**config.mk**
```make
export PLATFORM = asap7
export DESIGN_NAME = reg_rename_file
export DESIGN_NICKNAME = d
export VERILOG_FILES = /design/src/rtl/rob_pkg.sv /design/src/rtl/operand_read_port.sv /design/src/rtl/reg_rename_file.sv
export SDC_FILE = /design/constraint.sdc
export NUM_CORES = 2
export LEC_CHECK = 0
export BUFFER_PORTS_ARGS = -buffer_cell BUFx3_ASAP7_75t_R
export CORE_MARGIN = 2
export CORE_UTILIZATION = 30
export CORNER = WC
export CTS_CLUSTER_SIZE = 14
export DETAILED_ROUTE_END_ITERATION = 10
export PLACE_DENSITY_LB_ADDON = 0.25
export SLEW_MARGIN = 10
export SYNTH_ARGS = -nofsm -noshare
export SYNTH_HDL_FRONTEND = slang
export SYNTH_SLANG_ARGS = --single-unit
```
**constraint.sdc**
```tcl
# times in ps, capacitances in fF
create_clock -name clk -period 1820 [get_ports clk]
set_input_delay 91 -clock clk [delete_from_list [all_inputs] [get_ports clk]]
set_output_delay 91 -clock clk [all_outputs]
set_load 2 [all_outputs]
```
**src/rtl/rob_pkg.sv**
```systemverilog
// Shared types for the rename file and reorder buffer.
// Operand bundle, tag type, opcode encoding, popcount helper.
package rob_pkg;

  localparam int XLEN      = 32;
  localparam int TAG_W     = 3;
  localparam int NUM_REGS  = 32;
  localparam int REG_IDX_W = 5;

  typedef logic [TAG_W-1:0] tag_t;

  typedef struct packed {
    logic            is_tag;
    tag_t            tag;
    logic [XLEN-1:0] data;
  } operand_t;

  typedef enum logic [1:0] {
    OP_ADD    = 2'b00,
    OP_MUL    = 2'b01,
    OP_BRANCH = 2'b10
  } opcode_e;

  function automatic logic [5:0] popcount(
    input logic [NUM_REGS-1:0] v
  );
    logic [5:0] cnt;
    cnt = '0;
    for (int i = 0; i < NUM_REGS; i++)
      cnt = cnt + 6'(v[i]);
    return cnt;
  endfunction

endpackage

```
**src/rtl/operand_read_port.sv**
```systemverilog
// One source-operand lookup: zero reg, commit bypass,
// pending tag, or committed value.
module operand_read_port
  import rob_pkg::*;
(
  input  logic [REG_IDX_W-1:0]           rs,
  input  logic [NUM_REGS-1:0]            busy,
  input  tag_t [NUM_REGS-1:0]            tags,
  input  logic [NUM_REGS-1:0][XLEN-1:0]  regs,
  input  logic                           commit_valid,
  input  logic [REG_IDX_W-1:0]           commit_rd,
  input  tag_t                           commit_tag,
  input  logic [XLEN-1:0]                commit_data,
  output operand_t                       op
);

  logic hit;

  assign hit = busy[rs] && commit_valid
            && (commit_rd == rs)
            && (commit_tag == tags[rs]);

  // Conditions overlap, so this is an ordered priority chain.
  always_comb begin
    op = '0;
    if (rs == '0) begin
      op = '0;
    end else if (hit) begin
      op.data = commit_data;
    end else if (busy[rs]) begin
      op.is_tag = 1'b1;
      op.tag    = tags[rs];
    end else begin
      op.data = regs[rs];
    end
  end

endmodule

```
**src/rtl/reg_rename_file.sv**
```systemverilog
// Architectural register file plus register status table.
// Renames at dispatch, retires on ROB commit, clears on flush.
module reg_rename_file
  import rob_pkg::*;
(
  input  logic                 clk,
  input  logic                 rst_n,
  input  logic                 disp_valid,
  input  logic                 disp_writes_rd,
  input  logic [4:0]           disp_rs1,
  input  logic [4:0]           disp_rs2,
  input  logic [4:0]           disp_rd,
  input  logic [TAG_W-1:0]     disp_tag,
  output logic [XLEN-1:0]      rs1_data,
  output logic [XLEN-1:0]      rs2_data,
  output logic                 rs1_is_tag,
  output logic                 rs2_is_tag,
  output logic [TAG_W-1:0]     rs1_tag,
  output logic [TAG_W-1:0]     rs2_tag,
  input  logic                 commit_valid,
  input  logic [4:0]           commit_rd,
  input  logic [TAG_W-1:0]     commit_tag,
  input  logic [XLEN-1:0]      commit_data,
  input  logic                 flush,
  output logic [5:0]           busy_count
);

  logic [NUM_REGS-1:0][XLEN-1:0] regs;
  logic [NUM_REGS-1:0]           busy, busy_nxt;
  tag_t [NUM_REGS-1:0]           tags, tags_nxt;
  operand_t                      op1, op2;
  logic                          rename, commit_we;

  assign rename    = disp_valid && disp_writes_rd
                  && (disp_rd != '0) && !flush;
  assign commit_we = commit_valid && (commit_rd != '0);

  // Rename applied after the commit clear so it wins on a race.
  always_comb begin
    busy_nxt = busy;
    tags_nxt = tags;
    if (commit_we && (tags[commit_rd] == commit_tag))
      busy_nxt[commit_rd] = 1'b0;
    if (flush) begin
      busy_nxt = '0;
      tags_nxt = '0;
    end else if (rename) begin
      busy_nxt[disp_rd] = 1'b1;
      tags_nxt[disp_rd] = disp_tag;
    end
  end

  always_ff @(posedge clk) begin
    if (!rst_n) begin
      regs       <= '0;
      busy       <= '0;
      tags       <= '0;
      busy_count <= '0;
    end else begin
      if (commit_we)
        regs[commit_rd] <= commit_data;
      busy       <= busy_nxt;
      tags       <= tags_nxt;
      busy_count <= popcount(busy_nxt);
    end
  end

  operand_read_port u_rs1 (
    .rs           (disp_rs1),
    .busy         (busy),
    .tags         (tags),
    .regs         (regs),
    .commit_valid (commit_valid),
    .commit_rd    (commit_rd),
    .commit_tag   (commit_tag),
    .commit_data  (commit_data),
    .op           (op1)
  );

  operand_read_port u_rs2 (
    .rs           (disp_rs2),
    .busy         (busy),
    .tags         (tags),
    .regs         (regs),
    .commit_valid (commit_valid),
    .commit_rd    (commit_rd),
    .commit_tag   (commit_tag),
    .commit_data  (commit_data),
    .op           (op2)
  );

  assign rs1_data   = op1.data;
  assign rs1_is_tag = op1.is_tag;
  assign rs1_tag    = op1.tag;
  assign rs2_data   = op2.data;
  assign rs2_is_tag = op2.is_tag;
  assign rs2_tag    = op2.tag;

endmodule

```
==> out/metrics.yaml <==
clock_tree:
  cts_resized: 0
  hold_buffers: 5
  clkLatencyLatePin_ps: 148
  cts_htree_levels: 3
  cts_setup_buffers: 0
  cts_sinks: 1123
  cts_buffers: 90
  cts_tree: "built"
  clockRootBuffer: "BUFx16f"
  cts.path.max_buffers: 3
  clkTransAtPathRegs_ps: 19
floorplan:
  die_y_um: 64.7
  start_util_pct: 30.2
  row_count: 224
  dieWidth_um: 64.7
  pin_count: 142
  coreArea_um2: 3670
  die_area_um2: 4190
sta:
  relSlewSlack_pct: 9.66
  fin_tns_setup_ps: 0
  rsz0062_at_grt: "false"
  setup_viol: 0
  finalWorstPathRequiredPeriod_ps: 1618
  worstMarginPinSlew_ps: 289
  skew_ps: 13.4
  final-hold-violation-count: 0
  finalCritPeriodShare_pct: 88.9
  drv_slew: 0
  fmax_ghz: 0.618
synth:
  syn_area_per_cell_um2: 0.112
  yosysTopAreaCellShare_pct: 29.6
  yosysWarnings: 1
  ys_top_cells_by_area: "DFFHQNx1 (30%), OA211x2 (22%), BUFx2 (14%)"
  syn_nets: 9951
  yosys.area.top_type: "DFFHQNx1"
  yosysMostFrequentCell: "OA211x2"
  yosysUniqueCellTypes: 40
  synthCells: 9863
  ys_top_cells_by_count: "OA211x2 (2103), BUFx2 (2083), NAND2x1 (1539), DFFHQNx1 (1123), AO21x1 (842)"
  ys.flop_type: "DFFHQNx1"
  syn_area_um2: 1110
  yosysSeqAreaShare_pct: 29.6
  synth-seq-cells: 1123
  ys_async_sr_fraction_pct: 0
critical_path:
  critPathLaunchType: "primary input"
  critical_path_class: "primary input to flop"
  crit_arrival_ps: 1746
  r2r_end: "busy_count[4]$_SDFF_PN0_"
  cp-end-kind: "flop"
  reg2regPathDepth: 21
  worstReg2RegStart: "tags[73]$_SDFFE_PP0P_"
  crit_fanout: 35
  regToRegSetupSlack_ps: 213
  cp.required_ps: 1949
power:
  power_density_nw_per_um2: 1400
  p_leak_nw: 13900
  finalPower_mw: 1.48
  vdd_drop_max_v: 0.00101
placement:
  io_buffers: 141
  dp_hpwl_um: 24100
  gp_congestion: 0.597
cells_and_area:
  nets: 8315
  register_area_um2: 327
  layout-drive-gt1-share_pct: 36.3
  antenna_cells: 0
  multi_input_area_um2: 594
  synthToLayoutAreaGrowth_pct: -4.91
  fillers: 16200
global_route:
  grt_pass1_vias: 72800
  grt_max_degree: 130
  gr-total-overflow: 0
  grt_usage_pct: 11.1
  grt_pass1_wl_um: 54800
flow_run:
  drv_cap: 0
drt:
  ant_nets: 0
  viasPerCell: 10.1
  vias: 90200
  route.final.wire_length_um: 41100
  drc_errors: 0
  wl_per_cell_um: 4.61
  dr.pass1.iters: 6
  drt_iter0_drc: 2728
worst_hold_path:
  min_path_cells: 2
  hold_path_class: "primary input to flop"
  min_from: "commit_data[4]"
  holdPathEnd: "regs[132]$_SDFFE_PN0P_"
run_status:
  status: "completed"
==> cell type report <==
class                      instances  area share (%)
clock buffer                      91            3.77
multi-input combinational       5896            56.4
clock inverter                     8           0.267
timing repair buffer             367            3.43
tap                              674            1.87
inverter                         749            3.15
sequential                      1123            31.1
==> worst max-delay path, cell delays in order <==
cell and delay [ps]:
BUFx4 76, BUFx3 98, NOR2x1 31, AO21x1 40, AO32x1 57, OR4x1 63
OAI21x1 22, AND4x1 63, AND2x2 86, AND3x1 54, OA21x2 35, OR2x2 33
FAx1 111, FAx1 96, FAx1 122, FAx1 73, FAx1 159, FAx1 180
MAJx2 84, AO21x1 37, OA21x2 36, OA21x2 37, OA31x2 37
==> logic make-up after synthesis <==
group	synth area share (%)
AND/OR/NAND/NOR	20.2
adder cells (fa/ha/maj)	0.466
AO/OA/AOI/OAI	32.7
flip-flops	29.6
buffers and inverters	16.8
XOR/XNOR	0.291
==> through the flow <==
| stage | cells | instance area (um^2) | hold WS (ps) | util [%] | worst slack (ps) |
|---|---|---|---|---|---|
| after floorplan | 9863 | 1110 | 101 | - | 300 |
| after detailed placement | 8797 | 1010 | 114 | 27.5 | 78.1 |
| after CTS | 8901 | 1050 | 1.17 | 28.6 | 216 |
| after global routing | 8908 | 1050 | 16.2 | 28.7 | 151 |
| final | 8908 | 1050 | 33.2 | 28.7 | 202 |
| after global placement | 8795 | 1010 | 114 | 27.5 | 63.4 |
==> how the worst max path moves through the flow <==
stage,startpoint,endpoint,slack (ps)
final,commit_rd[0],busy_count[4]$_SDFF_PN0_,202
after global routing,commit_rd[0],busy_count[4]$_SDFF_PN0_,151
after CTS,tags[73]$_SDFFE_PP0P_,busy_count[4]$_SDFF_PN0_,216
after detailed placement,commit_rd[0],busy_count[3]$_SDFF_PN0_,78
after global placement,commit_rd[0],busy_count[3]$_SDFF_PN0_,63
after floorplan,commit_rd[0],busy_count[3]$_SDFF_PN0_,300
==> power by group <==
| part | total (mW) | switching [mW] | internal [mW] |
|---|---|---|---|
| sequential | 0.596 | 0.00515 | 0.588 |
| combinational | 0.245 | 0.139 | 0.0967 |
| clock | 0.635 | 0.237 | 0.397 |
| total | 1.48 | 0.381 | 1.08 |
==> registers in the layout, indices dropped and copies added (netlist names) <==
register	cells
busy	32
regs	992
tags	93
busy_count	6
==> placed cells by master (no fill, tap or decap), drive strengths merged, types with 4 or more instances in the layout <==
master   synthesis  routed
OA211         2103    2103
NAND2         1539    1539
DFFHQN        1123    1123
AO21           842     842
INV            749     751
BUF           2095     458
OR3            416     416
OA21           169     169
AND3           167     167
NOR2           153     153
AND2           152     152
AO32            70      70
OR2             44      44
OAI21           29      29
OR4             29      29
AND4            25      25
FA              24      24
AO22            22      22
AO221           21      21
XNOR2           18      18
OAI22           15      15
AOI21           15      15
OA22            10      10
AOI22            9       9
NOR3             6       6
CKINVDC          0       6
AO33             4       4
OR5              4       4
==> per-layer routing <==
metal  GRT usage, %  vias up  wire (um)
M1                -    29800          -
M2             26.5    51800      15400
M6                0        2          7
M3             21.1     8090      18400
M7                0        -          3
M5             1.52        8        803
M4             5.27      548       6430
Power figures use the tool's default switching activity.
